The PDK used here is ASAP7 with modified .lib files: the timing, capacitance and power values were changed, while the .lef, .gds and wire RC files are unchanged. All results below are for the modified .lib, and differ from what the original PDK gives.

`src/rtl/unified_mem_arbiter.sv`:
```
// Arbitrates one single-ported unified memory between fetch and load/store ports.
// Optional macro ARB_BACK2BACK_EN: re-arbitrate in the response cycle for zero-bubble issue.
module unified_mem_arbiter #(
    parameter int DATAW      = 32,
    parameter int ADDRW      = 32,
    parameter int STARVE_MAX = 4
) (
    input  logic             clock,
    input  logic             reset,
    input  logic             if_req,
    input  logic [ADDRW-1:0] if_addr,
    output logic             if_gnt,
    output logic             if_rvalid,
    output logic [DATAW-1:0] if_rdata,
    input  logic             d_req,
    input  logic             d_we,
    input  logic [1:0]       d_size,
    input  logic [ADDRW-1:0] d_addr,
    input  logic [DATAW-1:0] d_wdata,
    output logic             d_gnt,
    output logic             d_rvalid,
    output logic [DATAW-1:0] d_rdata,
    output logic             mem_valid,
    output logic             mem_we,
    output logic [1:0]       mem_size,
    output logic [ADDRW-1:0] mem_addr,
    output logic [DATAW-1:0] mem_wdata,
    input  logic             mem_rvalid,
    input  logic [DATAW-1:0] mem_rdata,
    output logic             busy
);

    localparam int CNTW = $clog2(STARVE_MAX + 1);

    typedef enum logic [1:0] {
        IDLE,
        WAIT_IF,
        WAIT_D
    } state_t;

    state_t            state, state_nxt;
    logic [CNTW-1:0]   starve_cnt;
    logic              owner_we;
    logic              resp;
    logic              decide;
    logic              fetch_forced;

    always_comb begin
        resp         = !reset && (state != IDLE) && mem_rvalid;
        decide       = !reset && (state == IDLE);
`ifdef ARB_BACK2BACK_EN
        if (resp) begin
            decide = 1'b1;
        end
`endif
        fetch_forced = if_req && (starve_cnt == CNTW'(STARVE_MAX));
        if_gnt       = decide && if_req && (fetch_forced || !d_req);
        d_gnt        = decide && d_req && !fetch_forced;

        mem_valid = 1'b0;
        mem_we    = 1'b0;
        mem_size  = '0;
        mem_addr  = '0;
        mem_wdata = '0;
        if (if_gnt) begin
            mem_valid = 1'b1;
            mem_size  = 2'b10;
            mem_addr  = if_addr;
        end else if (d_gnt) begin
            mem_valid = 1'b1;
            mem_we    = d_we;
            mem_size  = d_size;
            mem_addr  = d_addr;
            mem_wdata = d_wdata;
        end

        if_rvalid = resp && (state == WAIT_IF);
        d_rvalid  = resp && (state == WAIT_D);
        if_rdata  = if_rvalid ? mem_rdata : '0;
        d_rdata   = (d_rvalid && !owner_we) ? mem_rdata : '0;
        busy      = (state != IDLE);

        // A grant in the response cycle overrides the return to IDLE.
        state_nxt = state;
        if (resp) begin
            state_nxt = IDLE;
        end
        if (if_gnt) begin
            state_nxt = WAIT_IF;
        end else if (d_gnt) begin
            state_nxt = WAIT_D;
        end
    end

    always_ff @(posedge clock) begin
        if (reset) begin
            state      <= IDLE;
            starve_cnt <= '0;
            owner_we   <= 1'b0;
        end else begin
            state <= state_nxt;
            if (d_gnt) begin
                owner_we <= d_we;
            end
            if (!if_req || if_gnt) begin
                starve_cnt <= '0;
            end else if (d_gnt && (starve_cnt != CNTW'(STARVE_MAX))) begin
                starve_cnt <= starve_cnt + 1'b1;
            end
        end
    end

endmodule

```
`config.mk`:
```
export PLATFORM = asap7
export DESIGN_NAME = unified_mem_arbiter
export DESIGN_NICKNAME = d
export VERILOG_FILES = /design/src/rtl/unified_mem_arbiter.sv
export SDC_FILE = /design/constraint.sdc
export NUM_CORES = 1
export LEC_CHECK = 0
export ABC_AREA = 1
export BC_NLDM_LIB_FILES = /design/modified/asap7sc7p5t_AO_RVT_FF_nldm_211120.lib /design/modified/asap7sc7p5t_INVBUF_RVT_FF_nldm_220122.lib /design/modified/asap7sc7p5t_OA_RVT_FF_nldm_211120.lib /design/modified/asap7sc7p5t_SIMPLE_RVT_FF_nldm_211120.lib /design/modified/asap7sc7p5t_SEQ_RVT_FF_nldm_220123.lib
export BUFFER_PORTS_ARGS = -buffer_cell BUFx3_ASAP7_75t_R
export CORE_ASPECT_RATIO = 1.75
export CORE_MARGIN = 0.75
export CORE_UTILIZATION = 42
export CORNER = BC
export DETAILED_ROUTE_END_ITERATION = 6
export HOLD_SLACK_MARGIN = 10.0
export PLACE_DENSITY_LB_ADDON = 0.3
export SYNTH_ARGS = -nofsm -noshare
export SYNTH_HDL_FRONTEND = slang
export SYNTH_SLANG_ARGS = --single-unit
```
`constraint.sdc`:
```
# times in ps, capacitances in fF
create_clock -name clock -period 650 [get_ports clock]
set_input_delay 130 -clock clock [delete_from_list [all_inputs] [get_ports clock]]
set_output_delay 130 -clock clock [all_outputs]
set_load 0.5 [all_outputs]
```
`asap7_excerpts/config.mk`:
```
# Some lines of asap7/config.mk
# The design's config.mk overrides what is set with ?=.
export DONT_USE_CELLS          = *x1p*_ASAP7* *xp*_ASAP7*
export DONT_USE_CELLS          += SDF* ICG*
export PLACE_DENSITY ?= 0.60
export MIN_ROUTING_LAYER       ?= M2
export MIN_CLK_ROUTING_LAYER   ?= M4
export MAX_ROUTING_LAYER       ?= M7
```
`asap7_excerpts/tech.lef`:
```
# Some lines of asap7/lef/asap7_tech_1x_201209.lef
LAYER M1
  TYPE ROUTING ;
  DIRECTION VERTICAL ;
  PITCH 0.036 ;
  WIDTH 0.018 ;
END M1
LAYER M2
  TYPE ROUTING ;
  DIRECTION HORIZONTAL ;
  WIDTH 0.018 ;
  PITCH 0.045 0.036 ;
END M2
LAYER M3
  TYPE ROUTING ;
  DIRECTION VERTICAL ;
  PITCH 0.036 ;
  WIDTH 0.018 ;
END M3
LAYER M4
  TYPE ROUTING ;
  DIRECTION HORIZONTAL ;
  PITCH 0.048 ;
  WIDTH 0.024 ;
END M4
LAYER M5
  TYPE ROUTING ;
  DIRECTION VERTICAL ;
  PITCH 0.048 ;
  WIDTH 0.024 ;
END M5
LAYER M6
  TYPE ROUTING ;
  DIRECTION HORIZONTAL ;
  PITCH 0.064 ;
  WIDTH 0.032 ;
END M6
LAYER M7
  TYPE ROUTING ;
  DIRECTION VERTICAL ;
  PITCH 0.064 ;
  WIDTH 0.032 ;
  TYPE ROUTING ;
  DIRECTION VERTICAL ;
END M7
# Some lines of asap7/lef/asap7sc7p5t_28_R_1x_220121a.lef
SITE asap7sc7p5t
  CLASS CORE ;
  SIZE 0.054 BY 0.270 ;
END asap7sc7p5t
```
`asap7_excerpts/setRC.tcl`:
```
# Some lines of asap7/setRC.tcl
# kohm/um and fF/um, for estimates until the routed wires are extracted.
set_layer_rc -layer M2 -resistance 4.62311E-02 -capacitance 1.84542E-01
set_layer_rc -layer M3 -resistance 3.63251E-02 -capacitance 1.53955E-01
set_layer_rc -layer M4 -resistance 2.03083E-02 -capacitance 1.89434E-01
set_layer_rc -layer M5 -resistance 1.93005E-02 -capacitance 1.71593E-01
set_layer_rc -layer M6 -resistance 1.18619E-02 -capacitance 1.76146E-01
set_layer_rc -layer M7 -resistance 1.25311E-02 -capacitance 1.47030E-01
set_wire_rc -signal -resistance 3.23151E-02 -capacitance 1.73323E-01
set_wire_rc -clock -resistance 5.13971E-02 -capacitance 1.44549E-01
```
`asap7_excerpts/modified/cells.lib`:
```
/* modified .lib: these are not the original PDK's values */
/* An excerpt, not the whole library; the values are the modified ones that the flow read. It holds,
   for a selection of cell families, the type with the most total area after synthesis of the first
   run. Some cells of the worst setup path after synthesis of the first run are included. Some of
   that path's arcs have their delay table, with only the index points near the path's slews and
   loads. Further tables are examples, with their first few index points only. All files have the
   units and conditions of the first. Everything else is left out. */
/* /design/modified/asap7sc7p5t_AO_RVT_FF_nldm_211120.lib (modified) */
library (asap7sc7p5t_AO_RVT_FF_nldm_211120) {
  delay_model : table_lookup;
  capacitive_load_unit (1,ff);
  leakage_power_unit : "1pW";
  time_unit : "1ps";
  voltage_unit : "1V";
  input_threshold_pct_fall : 50;
  input_threshold_pct_rise : 50;
  nom_voltage : 0.77;
  output_threshold_pct_fall : 50;
  output_threshold_pct_rise : 50;
  slew_lower_threshold_pct_fall : 10;
  slew_lower_threshold_pct_rise : 10;
  slew_upper_threshold_pct_fall : 90;
  slew_upper_threshold_pct_rise : 90;
  lu_table_template (delay_template_7x7_x1) {
    variable_1 : input_net_transition;
    variable_2 : total_output_net_capacitance;
  }
  cell (AOI21x1_ASAP7_75t_R) {
    area : 0.11664;
    leakage_power () {
      value : 50.0914;
    }
    pin (Y) {
      direction : output;
      function : "(!A1 * !B) + (!A2 * !B)";
      timing () {
        related_pin : "A1";
        timing_sense : negative_unate;
        timing_type : combinational;
        cell_rise (delay_template_7x7_x1) {
          index_1 ("5, 10");
          index_2 ("0.36, 0.72");
          values ( \
            "5.31164, 6.23389", \
            "6.14843, 7.17368" \
          );
        }
      }
    }
    pin (A1) {
      direction : input;
      capacitance : 1.7481;
    }
    pin (A2) {
      direction : input;
      capacitance : 1.53658;
    }
    pin (B) {
      direction : input;
      capacitance : 1.75068;
    }
  }
}
/* /design/modified/asap7sc7p5t_INVBUF_RVT_FF_nldm_220122.lib (modified) */
library (asap7sc7p5t_INVBUF_RVT_FF_nldm_211120) {
  lu_table_template (delay_template_7x7_x1) {
    variable_1 : input_net_transition;
    variable_2 : total_output_net_capacitance;
  }
  power_lut_template (power_template_7x7_x1) {
    variable_1 : input_transition_time;
    variable_2 : total_output_net_capacitance;
  }
  cell (BUFx12f_ASAP7_75t_R) {
    area : 0.26244;
    pin (Y) {
      direction : output;
      function : "A";
      timing () {
        related_pin : "A";
        timing_sense : positive_unate;
        timing_type : combinational;
        cell_fall (delay_template_7x7_x1) {
          index_1 ("5, 10, 20");
          index_2 ("5.76, 11.52, 23.04");
          values ( \
            "16.5402, 18.8985, 22.8332", \
            "18.704, 21.0641, 25.0286", \
            "22.7673, 25.1456, 29.1337" \
          );
        }
      }
    }
    pin (A) {
      direction : input;
      capacitance : 2.73184;
    }
  }
  cell (BUFx6f_ASAP7_75t_R) {
    area : 0.1458;
    leakage_power () {
      value : 148.73;
    }
    pin (Y) {
      direction : output;
      function : "A";
      timing () {
        related_pin : "A";
        timing_sense : positive_unate;
        timing_type : combinational;
        cell_fall (delay_template_7x7_x1) {
          index_1 ("10, 20");
          index_2 ("2.88, 5.76, 11.52");
          values ( \
            "18.0429, 20.2285, 23.9558", \
            "22.1948, 24.4143, 28.0733" \
          );
        }
      }
    }
    pin (A) {
      direction : input;
      capacitance : 1.39982;
    }
  }
  cell (INVx1_ASAP7_75t_R) {
    area : 0.04374;
    leakage_power () {
      value : 31.6377;
    }
    pin (Y) {
      direction : output;
      function : "!A";
      timing () {
        related_pin : "A";
        timing_sense : negative_unate;
        timing_type : combinational;
        cell_rise (delay_template_7x7_x1) {
          index_1 ("5, 10");
          index_2 ("1.44, 2.88, 5.76");
          values ( \
            "8.95298, 13.7826, 23.3085", \
            "11.0532, 15.8611, 25.4366" \
          );
        }
      }
      internal_power () {
        related_pin : "A";
        rise_power (power_template_7x7_x1) {
          index_1 ("5, 10");
          index_2 ("0.72, 1.44");
          values ( \
            "0.265394, 0.273331", \
            "0.255529, 0.260306" \
          );
        }
      }
    }
    pin (A) {
      direction : input;
      capacitance : 0.738413;
    }
  }
  cell (INVx4_ASAP7_75t_R) {
    area : 0.08748;
    pin (Y) {
      direction : output;
      function : "!A";
      timing () {
        related_pin : "A";
        timing_sense : negative_unate;
        timing_type : combinational;
        cell_rise (delay_template_7x7_x1) {
          index_1 ("20, 40");
          index_2 ("2.88, 5.76, 11.52");
          values ( \
            "10.5426, 14.3126, 20.129", \
            "13.9711, 18.9517, 26.7822" \
          );
        }
      }
    }
    pin (A) {
      direction : input;
      capacitance : 2.80076;
    }
  }
}
/* /design/modified/asap7sc7p5t_SIMPLE_RVT_FF_nldm_211120.lib (modified) */
library (asap7sc7p5t_SIMPLE_RVT_FF_nldm_250407) {
  lu_table_template (delay_template_7x7) {
    variable_1 : input_net_transition;
    variable_2 : total_output_net_capacitance;
  }
  power_lut_template (power_template_7x7) {
    variable_1 : input_transition_time;
    variable_2 : total_output_net_capacitance;
  }
  cell (AND2x2_ASAP7_75t_R) {
    area : 0.08748;
    cell_leakage_power : 112.409;
    leakage_power () {
      value : 112.409;
    }
    pin (Y) {
      direction : output;
      function : "(A * B)";
      timing () {
        related_pin : "A";
        timing_sense : positive_unate;
        timing_type : combinational;
        cell_fall (delay_template_7x7) {
          index_1 ("10, 20, 40");
          index_2 ("1.44, 2.88");
          values ( \
            "17.9739, 20.4332", \
            "21.5991, 24.0597", \
            "27.3389, 29.9081" \
          );
        }
      }
      internal_power () {
        related_pin : "B";
        rise_power (power_template_7x7) {
          index_1 ("5, 10");
          index_2 ("1.44, 2.88");
          values ( \
            "0.577474, 0.596758", \
            "0.568742, 0.585598" \
          );
        }
      }
    }
    pin (A) {
      direction : input;
      capacitance : 0.576838;
    }
    pin (B) {
      direction : input;
      capacitance : 0.588551;
    }
  }
  cell (NAND2x1_ASAP7_75t_R) {
    area : 0.08748;
    cell_leakage_power : 83.246;
    leakage_power () {
      value : 83.246;
    }
    pin (Y) {
      direction : output;
      function : "(!A) + (!B)";
      timing () {
        related_pin : "A";
        timing_sense : negative_unate;
        timing_type : combinational;
        cell_rise (delay_template_7x7) {
          index_1 ("5, 10, 20");
          index_2 ("0.72, 1.44");
          values ( \
            "7.59984, 9.56206", \
            "9.2061, 11.18", \
            "12.0484, 14.3971" \
          );
        }
      }
    }
    pin (A) {
      direction : input;
      capacitance : 1.5861;
    }
    pin (B) {
      direction : input;
      capacitance : 1.58841;
    }
  }
  cell (NOR2x1_ASAP7_75t_R) {
    area : 0.08748;
    cell_leakage_power : 25.2301;
    leakage_power () {
      value : 25.2301;
    }
    pin (Y) {
      direction : output;
      function : "(!A * !B)";
      internal_power () {
        related_pin : "B";
        rise_power (power_template_7x7) {
          index_1 ("5, 10, 20");
          index_2 ("0.72, 1.44");
          values ( \
            "0.670194, 0.685682", \
            "0.652973, 0.665818", \
            "0.649931, 0.656448" \
          );
        }
      }
    }
    pin (A) {
      direction : input;
      capacitance : 1.05676;
    }
    pin (B) {
      direction : input;
      capacitance : 1.07106;
    }
  }
  cell (NOR2x2_ASAP7_75t_R) {
    area : 0.1458;
    pin (Y) {
      direction : output;
      function : "(!A * !B)";
      timing () {
        related_pin : "B";
        timing_sense : negative_unate;
        timing_type : combinational;
        cell_fall (delay_template_7x7) {
          index_1 ("10, 20");
          index_2 ("1.44, 2.88, 5.76, 11.52");
          values ( \
            "5.98186, 7.62499, 10.5508, 16.2224", \
            "7.41604, 9.58899, 13.0698, 18.8236" \
          );
        }
      }
    }
    pin (A) {
      direction : input;
      capacitance : 2.04506;
    }
    pin (B) {
      direction : input;
      capacitance : 2.15978;
    }
  }
  cell (NOR3x2_ASAP7_75t_R) {
    area : 0.2916;
    pin (Y) {
      direction : output;
      function : "(!A * !B * !C)";
      timing () {
        related_pin : "C";
        timing_sense : negative_unate;
        timing_type : combinational;
        cell_fall (delay_template_7x7) {
          index_1 ("20, 40");
          index_2 ("5.76, 11.52, 23.04");
          values ( \
            "16.4318, 22.2828, 33.6771", \
            "21.1873, 27.5865, 39.0579" \
          );
        }
      }
    }
    pin (A) {
      direction : input;
      capacitance : 2.81346;
    }
    pin (B) {
      direction : input;
      capacitance : 2.75038;
    }
    pin (C) {
      direction : input;
      capacitance : 2.55292;
    }
  }
  cell (OR3x2_ASAP7_75t_R) {
    area : 0.10206;
    cell_leakage_power : 105.465;
    leakage_power () {
      value : 105.465;
    }
    pin (Y) {
      direction : output;
      function : "(A) + (B) + (C)";
      timing () {
        related_pin : "A";
        timing_sense : positive_unate;
        timing_type : combinational;
        cell_rise (delay_template_7x7) {
          index_1 ("5, 10, 20");
          index_2 ("1.44, 2.88");
          values ( \
            "11.1083, 13.2519", \
            "12.5826, 14.7241", \
            "14.9424, 17.1143" \
          );
        }
      }
    }
    pin (A) {
      direction : input;
      capacitance : 0.877125;
    }
    pin (B) {
      direction : input;
      capacitance : 0.8216;
    }
    pin (C) {
      direction : input;
      capacitance : 0.862167;
    }
  }
  cell (XOR2x2_ASAP7_75t_R) {
    area : 0.16038;
    cell_leakage_power : 105.672;
    leakage_power () {
      value : 105.672;
    }
    pin (Y) {
      direction : output;
      function : "(A * !B) + (!A * B)";
      timing () {
        related_pin : "A";
        timing_sense : non_unate;
        timing_type : combinational;
        cell_rise (delay_template_7x7) {
          index_1 ("5, 10");
          index_2 ("1.44, 2.88, 5.76");
          values ( \
            "20.6544, 22.966, 26.901", \
            "21.9664, 24.2817, 28.2159" \
          );
        }
      }
    }
    pin (A) {
      direction : input;
      capacitance : 1.29457;
    }
    pin (B) {
      direction : input;
      capacitance : 1.40626;
    }
  }
}
/* /design/modified/asap7sc7p5t_SEQ_RVT_FF_nldm_220123.lib (modified) */
library (asap7sc7p5t_SEQ_RVT_FF_nldm_220123) {
  lu_table_template (delay_template_7x7) {
    variable_1 : input_net_transition;
    variable_2 : total_output_net_capacitance;
  }
  cell (DFFHQNx1_ASAP7_75t_R) {
    area : 0.2916;
    leakage_power () {
      value : 96.4467;
    }
    pin (QN) {
      direction : output;
      function : "IQN";
      timing () {
        related_pin : "CLK";
        timing_sense : non_unate;
        timing_type : rising_edge;
        cell_rise (delay_template_7x7) {
          index_1 ("5, 10");
          index_2 ("0.72, 1.44, 2.88");
          values ( \
            "46.2442, 50.8081, 58.2701", \
            "48.3991, 52.9084, 60.3789" \
          );
        }
      }
    }
    pin (CLK) {
      direction : input;
      capacitance : 0.762135;
    }
    pin (D) {
      direction : input;
      capacitance : 0.907171;
    }
    ff (IQN,IQNN) {
      clocked_on : "CLK";
      next_state : "!D";
    }
  }
}
```
The following results are with the modified .lib, not the original.
# Word level (Yosys, flattened, before mapping)
# Cells that the tools add are included.
dict set report op_classes {
  div_mod_pow 0
  n_eq_ne 4
  addsub 1
  multipliers 0
  magnitude_cmp 0
  muxes 15
  n_shift 0
  bitwise_logic 0
  reduce_logical 25
}
# operator n
set op_table {}
lappend op_table {{32-bit two-way mux} 6}
lappend op_table {{1-bit logical AND} 12}
lappend op_table {{2-bit two-way mux} 4}
lappend op_table {{1-bit zero test} 5}
lappend op_table {{1-bit two-way mux} 5}
lappend op_table {{2-bit nonzero test} 2}
lappend op_table {{2-bit OR reduction} 2}
lappend op_table {{3-bit by 1-bit adder with 3-bit output, second input constant} 1}
lappend op_table {{3-bit == test, second input constant} 1}
lappend op_table {{3-bit != test, second input constant} 1}
lappend op_table {{3-bit nonzero test} 1}
lappend op_table {{2-bit by 1-bit == test with 1-bit output, second input constant} 1}
lappend op_table {{2-bit == test, second input constant} 1}
lappend op_table {{2-bit zero test} 1}
lappend op_table {{1-bit logical OR} 2}
dict set report word_totals {
  n_memories 0
  romBits 0
  ram_bits 0
  in_bits 136
  ff_bits 6
  latch_bits 0
  elab_cells 49
}

# Depth between registers and ports, before layout
# Gate-level depths: netlist of the first run.
dict set report logic_depth {
  ltp_word 6
  depth_mapped 9
}

# Worst setup path after synthesis of the first run
# Ideal clock, no wire load.
dict set report synth_path {
  kind {input to output}
  from {input port d_req}
  to {output port mem_size[0]}
  arrival_time_ps 263.7
  t_required_ps 520.0
  path_slack_ps 256.3
  path_stages 7
  path_cell_list {INVx1 NOR3x2 INVx4 NOR2x2 BUFx12f BUFx6f AND2x2}
}
dict set report synth_via {
  elab_chain_cells 4
  word_cells_on_any_way 7
}
# item line
set synth_rtl {}
lappend synth_rtl {{start, declared} 15} ;# input logic d_req,
lappend synth_rtl {{1-bit logical AND / 1-bit zero test (equally long branches)} {58, 57}}
lappend synth_rtl {{1-bit logical AND / 1-bit logical OR (equally long branches)} {58, 57}}
lappend synth_rtl {{2-bit two-way mux / 1-bit logical AND (equally long branches)} {69, 57}}
lappend synth_rtl {{2-bit two-way mux *} 65} ;# if (if_gnt) begin
lappend synth_rtl {{end, declared} 25} ;# output logic [1:0] mem_size,
# Mark *: on every way between the ends. The rest lies on a longest branch, timed or not.

# Final worst setup path of the first run
dict set report layout_path {
  from {input port d_req}
  to {output port mem_addr[27]}
}
dict set report layout_via {
  elab_chain_cells 4
  word_cells_on_any_way 7
}
# item line
set layout_rtl {}
lappend layout_rtl {{1-bit logical AND / 1-bit zero test (equally long branches)} {58, 57}}
lappend layout_rtl {{1-bit logical AND / 1-bit logical OR (equally long branches)} {58, 57}}
lappend layout_rtl {{32-bit two-way mux / 1-bit logical AND (equally long branches)} {69, 57}}
lappend layout_rtl {{32-bit two-way mux *} 65}
lappend layout_rtl {{end, declared} 26} ;# output logic [ADDRW-1:0] mem_addr,
# Marked as above.

# Cells and area after synthesis of the first run, for the excerpt's cell types
# cell n total_area_um2
set synth_cell_usage {}
lappend synth_cell_usage {NOR2x1 142 12.422}
lappend synth_cell_usage {INVx1 107 4.680}
lappend synth_cell_usage {AND2x2 32 2.799}
lappend synth_cell_usage {DFFHQNx1 6 1.750}
lappend synth_cell_usage {BUFx6f 9 1.312}
lappend synth_cell_usage {NAND2x1 7 0.612}
lappend synth_cell_usage {AOI21x1 5 0.583}
lappend synth_cell_usage {BUFx12f 2 0.525}
lappend synth_cell_usage {XOR2x2 2 0.321}
lappend synth_cell_usage {NOR3x2 1 0.292}
lappend synth_cell_usage {INVx4 2 0.175}
lappend synth_cell_usage {NOR2x2 1 0.146}
lappend synth_cell_usage {OR3x2 1 0.102}
lappend synth_cell_usage {{other types (10)} 86 9.594}
lappend synth_cell_usage {total 403 35.313}

# Worst setup path after synthesis of the first run, arc by arc
# Ideal clock, no wire load.
dict set report synth_launch {
  kind {input to output}
  input_arrival_ps 130.0
}
# cell arc edge_in_out input_transition_ps load_fF cell_delay_ps
set synth_path_arcs {}
lappend synth_path_arcs {INVx1 A->Y fall->rise 0.0 5.08 19.0}
lappend synth_path_arcs {NOR3x2 C->Y rise->fall 39.7 8.86 24.5}
lappend synth_path_arcs {INVx4 A->Y fall->rise 30.1 5.14 15.7}
lappend synth_path_arcs {NOR2x2 B->Y rise->fall 19.0 5.52 12.5}
lappend synth_path_arcs {BUFx12f A->Y fall->fall 17.3 11.16 23.9}
lappend synth_path_arcs {BUFx6f A->Y fall->fall 12.7 5.65 21.3}
lappend synth_path_arcs {AND2x2 A->Y fall->fall 11.2 0.50 16.8}
dict set report synth_path_end {
  arrival_time_ps 263.7
  t_required_ps 520.0
  path_slack_ps 256.3
}

The following results are with the modified .lib, not the original.
==> impl_metrics.toml, run 1 <==
[logic_synthesis]
synth_async_sr_flop_share_pct = 0
synth_cells = 403
syn_area_um2 = 35.3
synth_nets = 539
synth_seq_cells = 6
netlist-cell-type-count = 23
avgSynthCellArea_um2 = 0.0876
synth_warnings = 1
synth_flop_cell = "DFFHQNx1"
ys_seq_area_share_pct = 4.95

[die]
fp.dieH_um = 13.6
design.core.area_um2 = 82.1
io_pins = 273
die_area_um2 = 115
die_w_um = 8.43
start_util_pct = 43.0
placementRows = 44

[critical_path]
critPathLaunchType = "input pin"
crit_path_top_delay_cell = "INVx4"
required_ps = 520
crit_buf_inv = 6
cp-end-kind = "output pin"
path_delay_family = "buffers and inverters"
path_class = "in2out"
cp_data_arrival_time_ps = 369
path_cells = "BUFx3 -> INVx1 -> NOR3x2 -> INVx4 -> NOR2x2 -> INVx4 -> NOR2x1 -> NOR2x1 -> INVx2 -> BUFx3"
path_max_fanout = 38
critPathMaxStageDelay_ps = 59

[place]
placed_cells = 743
gp_congestion = 0.611
io_buffers = 272
dpl.hpwl_um = 1060

[power_and_ir_drop]
power_density_mw_per_mm2 = 2220
clkPwrFrac_pct = 12.6
p_comb_share_pct = 67.7
switchingPower_mw = 0.0472
p_int_mw = 0.0850
p_sw_share_pct = 35.7
p_leak_nw = 25.5
seq_power_share_pct = 19.7
peakVddDrop_uv = 1030

[sta]
worstMarginPinSlew_ps = 165
fmaxAchievable_ghz = 2.01
finalClockSkew_ps = 1.31
hold_ws_ps = 68.8
setup_violations = 0
drv_slew = 0
fin_crit_ps = 499
grt_setup_unrepaired = "false"
hold_violations = 0
finalCritPeriodShare_pct = 76.7
tns_ps = 0
slew_headroom_pct = 48.3

[clock_network]
clock_latency_ps = 48
numCtsBuffers = 3
cts_max_level = 1
postCtsResizedCells = 0
cts.reportedPaths.clkPinSlew_ps = 13
cts_root_buffer = "BUFx4"
cts_tree = "built"
cts.sinks = 6
clock_path_buffers = 2
post_cts.repair.setup_buffers = 0
ctsHoldBuffers = 0

[finish]
nets = 796
layout-drive-gt1-share_pct = 53.6
multi_input_comb_area_um2 = 23.9
seq_area_um2 = 1.75
final_util_pct = 72.5
nFillCells = 473
syn2layout_area_growth_pct = 68.5
n_antenna_cell = 0
stdcell_count = 746

[global_routing]
grt_usage_pct = 11.8
grt_pass1_wl_um = 1700
overflow = 0
grt_pass1_vias = 3697
grt_max_degree = 39

[routing]
drc_errors = 0
wl_per_cell_um = 1.55
drt_iter0_markers = 28
routed_wl_um = 1150
routed_via_density = 5.01
dr.pass1.iters = 2
m3_length_um = 521
m4_length_um = 201
ant_nets = 0
vias = 3736
m2Wirelength_um = 318

[job]
maxCapViolations = 0

[outcome]
status = "finished clean"

[hold_path]
hold_class = "reg2reg"
worst paths after layout:
check / endpoint / startpoint / depth (start not counted) / slack (ps)
worst min-delay path: owner_we / owner_we / 3 / 69
worst max register to register: state[0] / state[0] / 6 / 411
worst min register to register: owner_we / owner_we / 3 / 69
worst max-delay path: mem_addr[27] / d_req / 10 / 151
kinds of logic after synthesis:
family / after synthesis / share of synthesized area [%]
AND/OR/NAND/NOR: 224 / 64.3
XOR/XNOR: 3 / 1.36
AO/OA/AOI/OAI: 7 / 2.15
buffers and inverters: 163 / 27.3
flip-flops: 6 / 4.95
routing by layer:
| layer | up-vias | track usage [%] | share of wire, % |
|---|---|---|---|
| M1 | 1602 | - | - |
| M2 | 1683 | 20.1 | 28 |
| M3 | 330 | 25.2 | 45 |
| M4 | 121 | 5.51 | 17 |
| M5 | 0 | 6.29 | 9.9 |
| M6 | 0 | 0 | 0 |
| M7 | - | 0 | 0 |
cell type report:
type,count,share of cell area (%)
well taps,88,4.31
inverters,141,11.3
clock buffers,3,0.515
flip-flops and latches,6,2.94
repair buffers,274,40.7
multi-input cells,234,40.2
sequential cells by signal, indices dropped and copies added, names as in the netlist:
signal	cells
starve_cnt	3
state	2
owner_we	1
power groups by stage:
| stage | clock network, mW | registers (mW) | logic, mW |
|---|---|---|---|
| 3_5_place_dp | 0 | 0.0269 | 0.0899 |
| 2_1_floorplan | 0 | 0.0268 | 0.0502 |
| 6_report | 0.0166 | 0.0261 | 0.0895 |
| 4_1_cts | 0.0168 | 0.0261 | 0.0901 |
| 5_1_grt | 0.0176 | 0.0261 | 0.0934 |
| 3_3_place_gp | 0 | 0.0269 | 0.0884 |
stage by stage:
stage,setup slack [ps],power [mW],area [µm²]
floorplan,256,0.0770,35.3
global placement,161,0.115,58.9
detailed placement,155,0.117,59.2
CTS,155,0.133,59.5
global route,140,0.137,59.5
finish,151,0.132,59.5
synth_stat cells, types with 2 or more instances:
cell type	n	area share, %
NOR3x1	36	16
BUFx4f	3	0.99
DFFHQNx1	6	5.0
XOR2x2	2	0.91
INVx1	107	13
NAND2x1	7	1.7
INVx4	2	0.50
BUFx3	8	2.0
NAND2x2	2	0.83
NOR2x1	142	35
BUFx6f	9	3.7
AND2x2	32	7.9
BUFx12f	2	1.5
AOI21x1	5	1.7
AO21x1	2	0.50
INVx2	31	5.1
cell usage in the layout, fill, tap and decap left out, types with 2 or more instances in the layout:
cell and count:
NAND2x2 2, NOR2x1 142, INVx4 2, XOR2x2 2, INVx1 107, AND2x2 32
AO21x1 2, BUFx4 3, INVx2 31, NAND2x1 7, DFFHQNx1 6, NOR3x1 36
AOI21x1 5, BUFx3 272
worst min-delay path, cell delays in order, from the launching register on:
cell,delay [ps]
DFFHQNx1,62
NOR2x1,11
NOR2x1,6
NOR2x1,5
Power figures use the tool's default switching activity.
==> run 2, diff against run 1 <==
--- a/config.mk
+++ b/config.mk
@@ -10,7 +10,7 @@
 export BUFFER_PORTS_ARGS = -buffer_cell BUFx3_ASAP7_75t_R
 export CORE_ASPECT_RATIO = 1.75
 export CORE_MARGIN = 0.75
-export CORE_UTILIZATION = 42
+export CORE_UTILIZATION = 36
 export CORNER = BC
 export DETAILED_ROUTE_END_ITERATION = 6
 export HOLD_SLACK_MARGIN = 10.0
==> constraint.sdc (replaced) <==
# times in ps, capacitances in fF
create_clock -name clock -period 440 [get_ports clock]
set_input_delay 88 -clock clock [delete_from_list [all_inputs] [get_ports clock]]
set_output_delay 88 -clock clock [all_outputs]
set_load 0.5 [all_outputs]
The following results are with the modified .lib, not the original.
==> run 2 against run 1 <==
  * Register-to-register slack worse by 210 ps
  * Flip-flop and latch count is the same
  * Total power up 49%
  * First-iteration DRC count decreased by 3.6%
  * Combinational power up 49%
  * Clock-buffer cell count unchanged
  * Setup slack lost 100 ps
  * Hold slack worse by 12 ps
  * Critical path type is now reg2out
  * Largest cell class unchanged
==> impl_metrics.toml, run 2 (synthesis gave the netlist of run 1 again) <==
[finish]
top_register = "starve_cnt"
layout-drive-gt1-share_pct = 53.9
final_common_cell = "BUFx3"
reg_top3 = "starve_cnt: 3 flops, state: 2 flops, owner_we: 1 flops"
nets = 800
final_cell_mix = "BUFx3, NOR2x1, INVx1"
largest_reg_flops = 3
syn2layout_area_growth_pct = 70.1
nFillCells = 545
n_antenna_cell = 0

[die]
placementRows = 48
io_pins = 273
die_area_um2 = 131
start_util_pct = 36.6
die_w_um = 8.99
fp.dieH_um = 14.6
design.core.area_um2 = 96.6

[routing]
drt_iter0_markers = 27
routed_via_density = 4.92
vias = 3730
routed_wl_um = 1100
dr.pass1.iters = 3
wl_per_cell_um = 1.45
ant_nets = 0
drc_errors = 0

[sta]
grt_setup_unrepaired = "false"
finalWorstSetupSlack_ps = 47.2
tns_ps = 0
finalCritPeriodShare_pct = 89.3
drv_slew = 0
fmaxAchievable_ghz = 2.55
slew_headroom_pct = 56.5
hold_violations = 0
finalClockSkew_ps = 1.39
setup_violations = 0
fin_crit_ps = 393
worstMarginPinSlew_ps = 139

[critical_path]
crit_path_top_delay_cell = "DFFHQNx1"
cp_data_arrival_time_ps = 305
critPathLaunchType = "register"
required_ps = 352
path_class = "reg2out"
path_delay_family = "simple AND/OR/NAND/NOR gates"
critPathMaxStageDelay_ps = 71
path_max_fanout = 37
worst_path_most_repeated_cell = "BUFx3"
crit_buf_inv = 3
cp-end-kind = "output pin"
path_cells = "NAND2x2 -> NOR3x2 -> INVx4 -> NOR2x2 -> BUFx3 -> AND2x2 -> BUFx3"

[power_and_ir_drop]
p_comb_share_pct = 67.7
p_leak_nw = 25.8
peakVddDrop_uv = 1400
power_density_mw_per_mm2 = 3270
p_int_mw = 0.126
clkPwrFrac_pct = 12.6
switchingPower_mw = 0.0703
seq_power_share_pct = 19.6
p_sw_share_pct = 35.8

[clock_network]
cts_root_buffer = "BUFx4"
postCtsResizedCells = 0
post_cts.repair.setup_buffers = 0
cts.sinks = 6
cts_max_level = 1
numCtsBuffers = 3
cts_tree = "built"
ctsHoldBuffers = 0
cts.reportedPaths.clkPinSlew_ps = 13
clock_path_buffers = 2
clock_latency_ps = 48

[job]
maxCapViolations = 0

[global_routing]
grt_usage_pct = 9.73
overflow = 0
grt_pass1_wl_um = 1650
grt_max_degree = 38
grt_pass1_vias = 3811

[place]
dp_slack_ps = 71.4
dpl.hpwl_um = 1000
io_buffers = 272
gp_congestion = 0.615

[hold_path]
hold_class = "in2reg"

[outcome]
status = "finished clean"
run 2: cell count changes in the layout (fill, tap and decap cells not counted):
cell     previous run  this run
BUFx12f             1         0
BUFx3             272       274
BUFx6f              1         4
run 2: metrics by stage:
step / util, % / power [mW] / cells / instance area [µm²] / hold WS, ps
3_5_place_dp: 61.9 / 0.174 / 755 / 59.8 / 68.1
6_report: 62.2 / 0.196 / 758 / 60.1 / 56.4
2_1_floorplan: - / 0.114 / 403 / 35.3 / 65.5
4_1_cts: 62.2 / 0.198 / 758 / 60.1 / 56.7
3_3_place_gp: 61.9 / 0.173 / 755 / 59.8 / 68.5
5_1_grt: 62.2 / 0.204 / 758 / 60.1 / 56.8
run 2: worst paths after layout:
| kind | start | to | slack [ps] | cells after the start |
|---|---|---|---|---|
| hold reg to reg | owner_we | owner_we | 69 | 3 |
| setup / recovery | state[0] | mem_wdata[18] | 47 | 7 |
| hold / removal | reset | state[0] | 56 | 2 |
| setup reg to reg | starve_cnt[1] | state[1] | 202 | 6 |
run 2: power groups by stage:
stage,clock (mW),combinational [mW],sequential (mW)
final,0.0248,0.133,0.0386
after detailed placement,0,0.134,0.0397
after CTS,0.0251,0.134,0.0386
after global placement,0,0.133,0.0397
after floorplan,0,0.0741,0.0396
after global routing,0.0262,0.140,0.0386
run 2: layout make-up:
type / count / area [µm²] / area share (%)
Inverter: 141 / 6.74 / 11.2
Sequential cell: 6 / 1.75 / 2.91
Timing Repair Buffer: 278 / 24.6 / 40.9
Clock buffer: 3 / 0.306 / 0.510
Multi-Input combinational cell: 234 / 23.9 / 39.8
Tap cell: 96 / 2.80 / 4.66
run 2: metal layers:
layer	GRT usage, %	vias to the layer above	wire length [µm]
M1	-	1611	-
M2	19.5	1667	349
M3	18.3	314	463
M4	3.96	138	168
M5	5.96	0	115
M6	0	0	0
M7	0	-	0
